## src/rtl/dom_shared_sqscmul_gf2.sv

```systemverilog
// rtl/dom_shared_sqscmul_gf2.sv - DOM-masked GF(2^2) square-scale-multiply, Q = sqsc(X^Y) ^ X*Y
//
// Sits in the GF(2^4) inverter of the Canright masked AES S-box. Normal basis (W^2,W):
// bit1 = coefficient of W^2, bit0 = coefficient of W, nu = W^2 = W+1.
//
// Ports:
//   ClkxCI  - clock, rising edge
//   RstxBI  - asynchronous active-low reset, clears every register
//   _XxDI   - X shares, share i at [2i+1:2i]
//   _YxDI   - Y shares, same packing
//   _ZxDI   - fresh randomness, one 2-bit element per share pair (i<j), pair k at [2k+1:2k]
//   _BxDI   - fresh ring-refresh masks, B_i at [2i+1:2i]
//   _QxDO   - Q shares, same packing; only the XOR of all shares is meaningful
module dom_shared_sqscmul_gf2 #(
  parameter int PIPELINED                = 1,
  parameter int FIRST_ORDER_OPTIMIZATION = 1,
  parameter int SHARES                   = 2
) (
  input  logic                         ClkxCI,
  input  logic                         RstxBI,
  input  logic [2*SHARES-1:0]          _XxDI,
  input  logic [2*SHARES-1:0]          _YxDI,
  input  logic [SHARES*(SHARES-1)-1:0] _ZxDI,
  input  logic [2*SHARES-1:0]          _BxDI,
  output logic [2*SHARES-1:0]          _QxDO
);

  // Off-diagonal (i != j) cross terms only, so no storage is wasted on the diagonal.
  localparam int NCROSS = SHARES * (SHARES - 1);

  function automatic logic [1:0] gf4_mul(input logic [1:0] a, input logic [1:0] b);
    logic e;
    e = (a[1] ^ a[0]) & (b[1] ^ b[0]);
    return {(a[1] & b[1]) ^ e, (a[0] & b[0]) ^ e};
  endfunction

  // Square followed by scaling with nu; linear, so it can be applied share-wise.
  function automatic logic [1:0] gf4_sqsc(input logic [1:0] a);
    return {a[1], a[1] ^ a[0]};
  endfunction

  // Index of the unordered pair {i,j} in the (0,1),(0,2)..(1,2).. ordering of _ZxDI.
  function automatic int pair_idx(input int i, input int j);
    int lo;
    int hi;
    lo = (i < j) ? i : j;
    hi = (i < j) ? j : i;
    return (lo * (2 * SHARES - lo - 1)) / 2 + (hi - lo - 1);
  endfunction

  // Slot of ordered cross term (i,j), i != j, in the packed cross-term vectors.
  function automatic int cross_idx(input int i, input int j);
    return i * (SHARES - 1) + ((j < i) ? j : j - 1);
  endfunction

  logic [2*NCROSS-1:0] cross_d, cross_q;
  logic [2*SHARES-1:0] inner_d, inner_q;
  logic [2*SHARES-1:0] sqsc_d, sqsc_q;
  logic [2*SHARES-1:0] inner_sel, sqsc_sel;

  always_comb begin
    logic [1:0] xi;
    logic [1:0] yi;
    logic [1:0] s;
    cross_d = '0;
    inner_d = '0;
    sqsc_d  = '0;
    for (int i = 0; i < SHARES; i++) begin
      xi = _XxDI[2*i +: 2];
      yi = _YxDI[2*i +: 2];
      s  = gf4_sqsc(xi ^ yi);
      sqsc_d[2*i +: 2] = s;
      // Ring refresh: B_i enters share i and share i-1, so it cancels on recombination.
      inner_d[2*i +: 2] = gf4_mul(xi, yi) ^ _BxDI[2*i +: 2] ^ _BxDI[2*((i + 1) % SHARES) +: 2]
                          ^ ((FIRST_ORDER_OPTIMIZATION != 0) ? s : 2'b00);
      for (int j = 0; j < SHARES; j++) begin
        if (j != i) begin
          // Z_k is used in both C_ij and C_ji, so it cancels in the recombined Q.
          cross_d[2*cross_idx(i, j) +: 2] = gf4_mul(xi, _YxDI[2*j +: 2]) ^ _ZxDI[2*pair_idx(i, j) +: 2];
        end
      end
    end
  end

  // Cross-domain terms always pass a register before recombination (glitch barrier).
  // Inner and sqsc registers are only consumed when the configuration selects them.
  always_ff @(posedge ClkxCI or negedge RstxBI) begin
    if (!RstxBI) begin
      cross_q <= '0;
      inner_q <= '0;
      sqsc_q  <= '0;
    end else begin
      cross_q <= cross_d;
      inner_q <= inner_d;
      sqsc_q  <= sqsc_d;
    end
  end

  assign inner_sel = (PIPELINED != 0) ? inner_q : inner_d;
  assign sqsc_sel  = (FIRST_ORDER_OPTIMIZATION != 0) ? '0 :
                     ((PIPELINED != 0) ? sqsc_q : sqsc_d);

  always_comb begin
    logic [1:0] acc;
    _QxDO = '0;
    for (int i = 0; i < SHARES; i++) begin
      acc = inner_sel[2*i +: 2] ^ sqsc_sel[2*i +: 2];
      for (int j = 0; j < SHARES; j++) begin
        if (j != i) begin
          acc = acc ^ cross_q[2*cross_idx(i, j) +: 2];
        end
      end
      _QxDO[2*i +: 2] = acc;
    end
  end

endmodule

```

## config.mk

```make
export PLATFORM = ihp-sg13g2
export DESIGN_NAME = dom_shared_sqscmul_gf2
export DESIGN_NICKNAME = d
export VERILOG_FILES = /design/src/rtl/dom_shared_sqscmul_gf2.sv
export SDC_FILE = /design/constraint.sdc
export NUM_CORES = 1
export LEC_CHECK = 0
export BUFFER_PORTS_ARGS = -buffer_cell sg13g2_buf_2
export CAP_MARGIN = 20
export CORE_MARGIN = 24
export CORE_UTILIZATION = 30
export CTS_BUF_LIST = sg13g2_buf_8
export CTS_CLUSTER_SIZE = 7
export DETAILED_ROUTE_END_ITERATION = 8
export SLEW_MARGIN = 20
export SYNTH_ARGS = -nofsm -noshare
export SYNTH_HDL_FRONTEND = slang
export SYNTH_SLANG_ARGS = --single-unit
```

## constraint.sdc

```tcl
create_clock -name ClkxCI -period 1 [get_ports ClkxCI]
set_clock_uncertainty 0.1 [all_clocks]
set_input_delay 0.1 -clock ClkxCI [delete_from_list [all_inputs] [get_ports ClkxCI]]
set_output_delay 0.1 -clock ClkxCI [all_outputs]
set_load 0.03 [all_outputs]
```

Word level (Yosys, flattened, before mapping):

Cells that the tools add are included.

* bits in registers: 8
* input port bits: 16
* output and inout port bits: 4
* logic and storage cells: 40

* bitwise logic cells: 38

Operators by type and width (number)
* $xor 2x2->2: 12
* $xor 1x1->1: 14
* $and 1x1->1: 12

Depth between registers and ports, before layout:

Gate-level depths: netlist of run 1.

* depth in word-level cells: 6
* depth in mapped cells: 5

Worst setup path before layout of run 1:

Ideal clock, no wire load.

* path kind: input to register
* start point: in _XxDI[2]
* end point: reg inner_q[3]
* setup time: 0.125 ns
* data arrival time: 0.540 ns
* data required time: 0.775 ns
* path slack: 0.235 ns
* stages: 4
* cell sequence: buf_4 mux2_1 o21ai_1 xor2_1

* word-level cells in the longest chain between the ends: 6

RTL lines
* start: declaration: RTL line 21 `input logic [2*SHARES-1:0] _XxDI,`
* $xor 1x1->1: RTL line 33 `e = (a[1] ^ a[0]) & (b[1] ^ b[0]);`
* $and 1x1->1: RTL line 33
* $xor 1x1->1: RTL line 34 `return {(a[1] & b[1]) ^ e, (a[0] & b[0]) ^ e};`
* $xor 2x2->2 (2 in series): RTL line 74 `inner_d[2*i +: 2] = gf4_mul(xi, yi) ^ _BxDI[2*i +: 2] ^ _BxDI[2*((i + 1) % SHARES) +: 2]`
* $xor 2x2->2: RTL line 75 `^ ((FIRST_ORDER_OPTIMIZATION != 0) ? s : 2'b00);`
* named net inner_d[3]: RTL line 57 `logic [2*SHARES-1:0] inner_d, inner_q;`
* end signal: assignment: RTL line 94 `inner_q <= inner_d;`
* end: declaration: RTL line 57

The timed path passes the listed nets, and every way through them passes these cells.

Worst setup path in the final report of run 1:

* start point: in _XxDI[0]
* end point: reg cross_q[1]

* word-level cells in the longest chain between the ends: 4

RTL lines
* $xor 1x1->1: RTL line 33
* $and 1x1->1: RTL line 33
* $xor 1x1->1: RTL line 34
* $xor 2x2->2: RTL line 79 `cross_d[2*cross_idx(i, j) +: 2] = gf4_mul(xi, _YxDI[2*j +: 2]) ^ _ZxDI[2*pair_idx(i, j) +: 2];`
* named net cross_d[1]: RTL line 56 `logic [2*NCROSS-1:0] cross_d, cross_q;`
* end signal: assignment: RTL line 93 `cross_q <= cross_d;`
* end: declaration: RTL line 56

The timed path passes the listed nets, and every way through them passes these cells.

==> impl_metrics.ini, run 1 <==
[cts]
ctsResizeCount = 0
cts_setup_buffers = 0
cts_max_level = 1
cts.clk_slew.worst_paths_ns = 0.02
clkSinkCount = 8
cts_tree = built
cts.root.buffer_cell = buf_8
cts_hold_buffers = 0
cts_buffers = 3
cts_buffer_depth = 2

[timing]
min_period_ns = 0.7670
finalSetupViolations = 0
report.final.slew_viol_count = 0
hold_viol = 0
finalSetupTns_ns = 0
worstMarginPinSlew_ns = 0.1677
maxSlewHeadroom_pct = 93.31
drv_fanout = 0
max_freq_mhz = 1304
rsz0062_at_grt = no
fin_crit_sh_pct = 76.70

[yosys]
ys_warn_count = 1
yosys-top-cells-area = dfrbpq_1, buf_8, xor2_1
synth_cells = 66
yosysTopAreaCellShare_pct = 33.60
syn_area_um2 = 1167
ys_ff_latch = 8
synth_nets = 82
synth_area_per_cell_um2 = 17.68
synth_top_area_cell = dfrbpq_1
synth_cell_types = 18
seq_area_frac_synth_pct = 33.60

[critical_path]
cp_cell_sequence = buf_2 > buf_1 > nand2b_1 > o21ai_1 > a22oi_1 > xnor2_1
cpPeakStageDelay_ns = 0.11
crit_path_start_kind = input pin
critPathSlowestCell = o21ai_1
endpoint_kind = flop
worstSetupEndpoint = cross_q[1]
crit_fanout = 8
crit_required_ns = 0.90
crit_type = input pin to flop
arrival_ns = 0.67
crit_path_start = _XxDI[0]

[layout]
drive_gt1_share_pct = 26.97
finalNonFillerCells = 89
syn_to_final_growth_pct = 12.60
layout.nets = 107
most-common-layout-cells = buf_2, xor2_1, dfrbpq_1
layout_commonest_cell = buf_2
antenna_cells = 0

[hold_path]
min_path_cells = 2
hold_class = input pin to flop

[floorplan]
start_util_pct = 33.23
coreArea_um2 = 3511
fp.dieW_um = 110.4
die_y_um = 110.4
die_area_um2 = 12180
num_rows = 15
taps = 0
ios = 20

[placed_design]
port_buffers = 19
hpwlAfterDp_mm = 1.690
dp.cells = 86
place.gp.congestion = 0.4934

[power]
ir_worst_vdd_v = 0.001024
p_leak_nw = 143.6
swShare_pct = 21.27
p_int_w = 0.0008281
combPwrFrac_pct = 23.5
power.density_nw_per_um2 = 800.8
p_seq_share_pct = 48.0
pwr-share-clk_pct = 28.5
switching_power_w = 0.0002238

[grt]
antenna_found_initial = 0
track_usage_pct = 2.439
grt_max_degree = 9
grt_pass1_wl_mm = 3.247
grt_overflow = 0
grt_pass1_vias = 539

[drt]
wl_metal4_um = 6
drc = 0
antenna_left = 0
vias = 484
dr_wl_metal3_um = 808
routed_wl_mm = 1.984
drtPass1Iterations = 4
avgViaCountPerCell = 5.438
drtIter0Drc = 18
metal2Wirelength_mm = 1.169
wire_per_inst_um = 22.29

[run]
max_cap_viol_count = 0

[status]
status = finished, final reports clean
## cells by family (layout without fill, tap and decap cells)
group	count (synthesis)	in the layout	synth area share, %
buffers and inverters	7	30	13.38
multiplexers	5	5	7.932
XOR/XNOR	15	15	18.66
AO/OA/AOI/OAI	15	15	13.68
flip-flops	8	8	33.60
AND/OR/NAND/NOR	16	16	12.75
## Yosys cell counts
| library cell | number |
|---|---|
| nand2_1 | 1 |
| buf_8 | 6 |
| a21o_1 | 2 |
| nor2_1 | 3 |
| nor4_1 | 2 |
| a21oi_1 | 3 |
| nand2b_1 | 6 |
| dfrbpq_1 | 8 |
| nor2b_1 | 2 |
| mux2_1 | 4 |
| mux2_2 | 1 |
| xnor2_1 | 6 |
| nand3b_1 | 2 |
| o21ai_1 | 5 |
| buf_4 | 1 |
| xor2_1 | 9 |
| a221oi_1 | 2 |
| a22oi_1 | 3 |
## registers in the layout, summed over array words and instances, names as in the netlist
signal and flops:
cross_q 4, inner_q 4
## per-layer routing
layer   GRT usage, %  share of wire, %
Metal4             0              0.30
Metal3         3.622                41
Metal2         6.471                59
Metal5             0                 0
## worst max-delay path: cells and delay by family
kind | cells | cell delay (ns)
AOI/OAI and AO/OA | 2 | 0.21
buffers and inverters | 2 | 0.19
xor gates and xnor gates | 1 | 0.09
and+or+nand+nor | 1 | 0.08
## through the flow
stage	instance area [um2]	total power [W]	util, %	hold slack, ns	setup slack (ns)
4_1_cts	1314	0.001063	37.42	0.04899	0.2326
6_report	1314	0.001052	37.42	0.04900	0.2330
3_5_place_dp	1243	0.0007593	35.40	0.1777	0.1027
3_3_place_gp	1243	0.0007553	35.40	0.1744	0.1279
2_1_floorplan	1167	0.0006923	-	0.08331	0.2348
5_1_grt	1314	0.001101	37.42	0.05610	0.1479
## how the worst min path moves through the flow
stage	startpoint	end	slack [ns]
CTS	_ZxDI[0]	cross_q[2]	0.05
floorplan	_ZxDI[0]	cross_q[0]	0.08
detailed placement	_ZxDI[1]	cross_q[1]	0.18
global route	_ZxDI[0]	cross_q[2]	0.06
finish	_ZxDI[1]	cross_q[1]	0.05
global placement	_ZxDI[0]	cross_q[2]	0.17
## layout make-up
cell class,instances,area (um2)
Fill cell,238,2197
Multi-Input combinational cell,51,618.7
Sequential cell,8,391.9
Timing Repair Buffer,27,232.2
Clock buffer,3,70.76
## power groups by stage
stage,Clock (W),Combinational (W),Sequential [W]
after floorplan,0,0.000185,0.000507
final,0.000300,0.000247,0.000505
after CTS,0.000306,0.000252,0.000505
after global placement,0,0.000247,0.000508
after detailed placement,0,0.000251,0.000508
after global routing,0.000316,0.000277,0.000509
No activity file was read; power rests on OpenSTA's default activity.
==> run 2: changes to the inputs <==
==> constraint.sdc (replaced) <==
create_clock -name ClkxCI -period 0.8 [get_ports ClkxCI]
set_clock_uncertainty 0.1 [all_clocks]
set_input_delay 0.08 -clock ClkxCI [delete_from_list [all_inputs] [get_ports ClkxCI]]
set_output_delay 0.08 -clock ClkxCI [all_outputs]
set_load 0.03 [all_outputs]
==> run 2 against run 1 <==
Compared with the run above:
- count of clock-buffer cells in the layout unchanged
- core utilization increased by 1.6 points
- sequential cell count unchanged
- sequential share of layout area shrank 1.2 points
- first-iteration DRC count increased by 17%
- highest routed layer is now Metal3
- routed wire length shrank 1.1%
- largest cell class unchanged
- sequential power grew 25%
- non-clock buffer count rose by 5
- via count up 0.62%
- cell count up 5.6%
- die area did not move
==> impl_metrics.ini, run 2 (synthesis gave the netlist of run 1 again) <==
[status]
status = finished, final reports clean

[cts]
cts_buffers = 3
cts_max_level = 1
clkSinkCount = 8
ctsResizeCount = 0
cts_buffer_depth = 2
cts_hold_buffers = 0
cts.clk_slew.worst_paths_ns = 0.02
cts_setup_buffers = 0
cts.root.buffer_cell = buf_8
cts_tree = built

[grt]
grt_max_degree = 9
grt_pass1_wl_mm = 3.283
antenna_found_initial = 0
grt_pass1_vias = 528
grt_overflow = 0
track_usage_pct = 2.514

[drt]
dr_wl_metal3_um = 784
metal2Wirelength_mm = 1.178
routed_wl_mm = 1.963
drc = 0
wire_per_inst_um = 20.88
vias = 487
avgViaCountPerCell = 5.181
wl_metal4_um = 0
antenna_left = 0
drtIter0Drc = 21
drtPass1Iterations = 2

[critical_path]
critPathSlowestCell = a22oi_1
endpoint_kind = flop
arrival_ns = 0.63
crit_type = input pin to flop
cpPeakStageDelay_ns = 0.10
crit_fanout = 8
crit_path_start_kind = input pin
worstSetupEndpoint = cross_q[2]
crit_required_ns = 0.70
crit_path_start = _YxDI[1]
cp_cell_sequence = buf_2 > buf_1 > nand2b_1 > o21ai_1 > a22oi_1 > xnor2_1

[power]
swShare_pct = 21.12
switching_power_w = 0.0002793
p_seq_share_pct = 47.8
power.density_nw_per_um2 = 966.6
p_int_w = 0.001043
combPwrFrac_pct = 24.1
p_leak_nw = 140.4
ir_worst_vdd_v = 0.001100
pwr-share-clk_pct = 28.1

[timing]
worstMarginPinSlew_ns = 0.1669
drv_fanout = 0
fin_crit_sh_pct = 90.59
finalSetupViolations = 0
maxSlewHeadroom_pct = 93.34
max_freq_mhz = 1380
worst_slack_ns = 0.07531
rsz0062_at_grt = no
hold_viol = 0
min_period_ns = 0.7247
report.final.slew_viol_count = 0

[placed_design]
hpwlAfterDp_mm = 1.657
place.gp.congestion = 0.4916
placed_cell_area_um2 = 1297
dpl_worst_slack_ns = -0.05345
port_buffers = 19

[floorplan]
taps = 0
coreArea_um2 = 3511
fp.dieW_um = 110.4
ios = 20
num_rows = 15
start_util_pct = 33.23
die_y_um = 110.4
die_area_um2 = 12180

[layout]
syn_to_final_growth_pct = 17.26
reg_top3 = cross_q x4, inner_q x4
antenna_cells = 0
layout.nets = 112
seqCellArea_um2 = 391.9
multiInputGateArea_um2 = 618.7
final_cell_area_um2 = 1368
drive_gt1_share_pct = 27.66
layout_commonest_cell = buf_2
fill_cells = 235
most-common-layout-cells = buf_2, buf_1, xor2_1

[run]
max_cap_viol_count = 0

[hold_path]
hold_class = input pin to flop
## run 2: cell types whose count changed in the layout (fill, tap and decap cells not counted), sizes merged
cell | before | now
buf | 30 | 35
## run 2: per-layer routing
metal / up-vias / share of wire, % / global-route usage [%]
Metal5: - / 0 / 0
Metal2: 198 / 60 / 7.165
Metal1: 289 / - / -
Metal4: 0 / 0 / 0
Metal3: 0 / 40 / 3.357
## run 2: worst min-delay path by stage
stage	startpoint	end	slack, ns	cells past startpoint
CTS	_ZxDI[1]	cross_q[1]	0.02	2
detailed placement	_ZxDI[1]	cross_q[1]	0.15	2
floorplan	_ZxDI[0]	cross_q[0]	0.06	1
global placement	_ZxDI[1]	cross_q[3]	0.15	2
finish	_ZxDI[1]	cross_q[3]	0.02	2
global route	_ZxDI[1]	cross_q[1]	0.03	2
## run 2: layout make-up
class                   instances  area share (%)
clock buffers                   3           5.172
multi-input cells              51           45.23
flip-flops and latches          8           28.65
repair buffers                 32           20.95
## run 2: metrics by stage
step | std cells | total power, W | hold slack [ns] | utilization [%] | TNS [ns]
after floorplan | 66 | 0.0008654 | 0.06331 | - | 0
after global placement | 91 | 0.0009541 | 0.1532 | 36.95 | -0.1547
after detailed placement | 91 | 0.0009580 | 0.1524 | 36.95 | -0.2857
after CTS | 94 | 0.001332 | 0.02307 | 38.97 | 0
after global routing | 94 | 0.001383 | 0.02589 | 38.97 | 0
final | 94 | 0.001322 | 0.02432 | 38.97 | 0
## run 2: power by group through the flow
stage | Combinational, W | Clock (W) | Sequential, W
2_1_floorplan | 0.000231 | 0 | 0.000634
3_3_place_gp | 0.000319 | 0 | 0.000636
5_1_grt | 0.000354 | 0.000392 | 0.000636
6_report | 0.000319 | 0.000371 | 0.000632
3_5_place_dp | 0.000323 | 0 | 0.000635
4_1_cts | 0.000324 | 0.000376 | 0.000632
## run 2: worst max-delay path: cells and delay by family
kind / cells / cell delay, ns
buf+inv: 2 / 0.18
simple gates: 1 / 0.07
compound gates: 2 / 0.19
xor+xnor: 1 / 0.10
==> run 3: changes to the inputs <==
==> constraint.sdc (replaced) <==
create_clock -name ClkxCI -period 0.9 [get_ports ClkxCI]
set_clock_uncertainty 0.1 [all_clocks]
set_input_delay 0.09 -clock ClkxCI [delete_from_list [all_inputs] [get_ports ClkxCI]]
set_output_delay 0.09 -clock ClkxCI [all_outputs]
set_load 0.03 [all_outputs]
==> run 3 against run 2 <==
Compared with the run above:
- clock power decreased by 11%
- die area unchanged
- final area decreased by 2.9%
- via count is 1.2% higher
- routed wire length down 1.1%
- sequential share of layout area up 0.86 points
- critical path type unchanged
- critical endpoint is now cross_q[0]
==> impl_metrics.ini, run 3 (synthesis gave the netlist of run 1 again) <==
[floorplan]
die_area_um2 = 12180
coreArea_um2 = 3511
fp.dieW_um = 110.4
start_util_pct = 33.23
num_rows = 15
ios = 20
die_y_um = 110.4
taps = 0

[critical_path]
cp_cell_sequence = buf_2 > buf_1 > nand2b_1 > xnor2_1 > a21oi_1 > xnor2_1
crit_top_cell = xnor2_1
crit_cells = 6
crit_type = input pin to flop
crit_required_ns = 0.79
crit_fanout = 7
crit_family = XOR/XNOR gates
critPathSlowestCell = buf_1
crit_path_start_kind = input pin
crit_buf_inv = 2
arrival_ns = 0.66
endpoint_kind = flop
cpPeakStageDelay_ns = 0.10

[drt]
dr_wl_metal3_um = 811
routed_wl_mm = 1.941
antenna_left = 0
wire_per_inst_um = 21.81
drtPass1Iterations = 4
metal2Wirelength_mm = 1.129
avgViaCountPerCell = 5.539
wl_metal4_um = 0
vias = 493
drc = 0
drtIter0Drc = 34

[grt]
grt_pass1_wl_mm = 3.204
grt_overflow = 0
antenna_found_initial = 0
track_usage_pct = 2.380
grt_pass1_vias = 531
grt_max_degree = 9

[cts]
cts_max_level = 1
cts_setup_buffers = 0
ctsResizeCount = 0
cts_hold_buffers = 0
cts_buffer_depth = 2
cts.clk_slew.worst_paths_ns = 0.02
cts_buffers = 3
cts_tree = built
cts.root.buffer_cell = buf_8
clkSinkCount = 8

[layout]
final_cell_area_um2 = 1328
most-common-layout-cells = buf_2, xor2_1, dfrbpq_1
syn_to_final_growth_pct = 13.84
layout_commonest_cell = buf_2
layout.nets = 107
drive_gt1_share_pct = 26.97
antenna_cells = 0
reg_top3 = cross_q x4, inner_q x4

[status]
status = finished, final reports clean

[run]
max_cap_viol_count = 0

[power]
p_leak_nw = 141.7
ir_worst_vdd_v = 0.002512
power.density_nw_per_um2 = 878.8

[placed_design]
hpwlAfterDp_mm = 1.692
port_buffers = 19
dpl_worst_slack_ns = 0.002345
place.gp.congestion = 0.4980
placed_cell_area_um2 = 1257

[hold_path]
min_path_cells = 2
hold_class = input pin to flop

[timing]
drv_fanout = 0
min_period_ns = 0.7657
finalSetupViolations = 0
max_freq_mhz = 1306
hold-worst-slack_ns = 0.03439
hold_viol = 0
worst_slack_ns = 0.1343
finalSetupTns_ns = 0
report.final.slew_viol_count = 0
maxSlewHeadroom_pct = 94.00
fin_crit_sh_pct = 85.08
rsz0062_at_grt = no
worstMarginPinSlew_ns = 0.1503
-- run 3: worst paths after layout --
| kind | endpoint | from | slack (ns) |
|---|---|---|---|
| min | cross_q[2] | _ZxDI[0] | 0.03 |
| min in group asynchronous | cross_q[3] | RstxBI | 0.12 |
| max | cross_q[0] | _XxDI[0] | 0.13 |
| max in group asynchronous | cross_q[0] | RstxBI | 0.56 |
-- run 3: report_power, final --
part           switching [W]  internal [W]
Combinational       0.000146      0.000130
Clock              0.0000844      0.000244
Sequential         0.0000135      0.000548
-- run 3: layer usage --
metal / track usage [%] / part of all wire [%] / up-vias
Metal1: - / - / 280
Metal2: 6.279 / 58 / 213
Metal3: 3.563 / 42 / 0
Metal4: 0 / 0 / 0
Metal5: 0 / 0 / -
-- run 3: final cells by class --
type / count / area (um2)
flip-flops and latches: 8 / 391.9
fillers: 241 / 2183
multi-input cells: 51 / 618.7
repair buffers: 27 / 246.8
clock buffers: 3 / 70.76
-- run 3: per-stage QoR --
stage          cells  total power [W]  utilization [%]
3_3_place_gp      86        0.0008433            35.81
6_report          89         0.001167            37.83
2_1_floorplan     66        0.0007692                -
5_1_grt           89         0.001226            37.83
3_5_place_dp      86        0.0008482            35.81
4_1_cts           89         0.001180            37.83
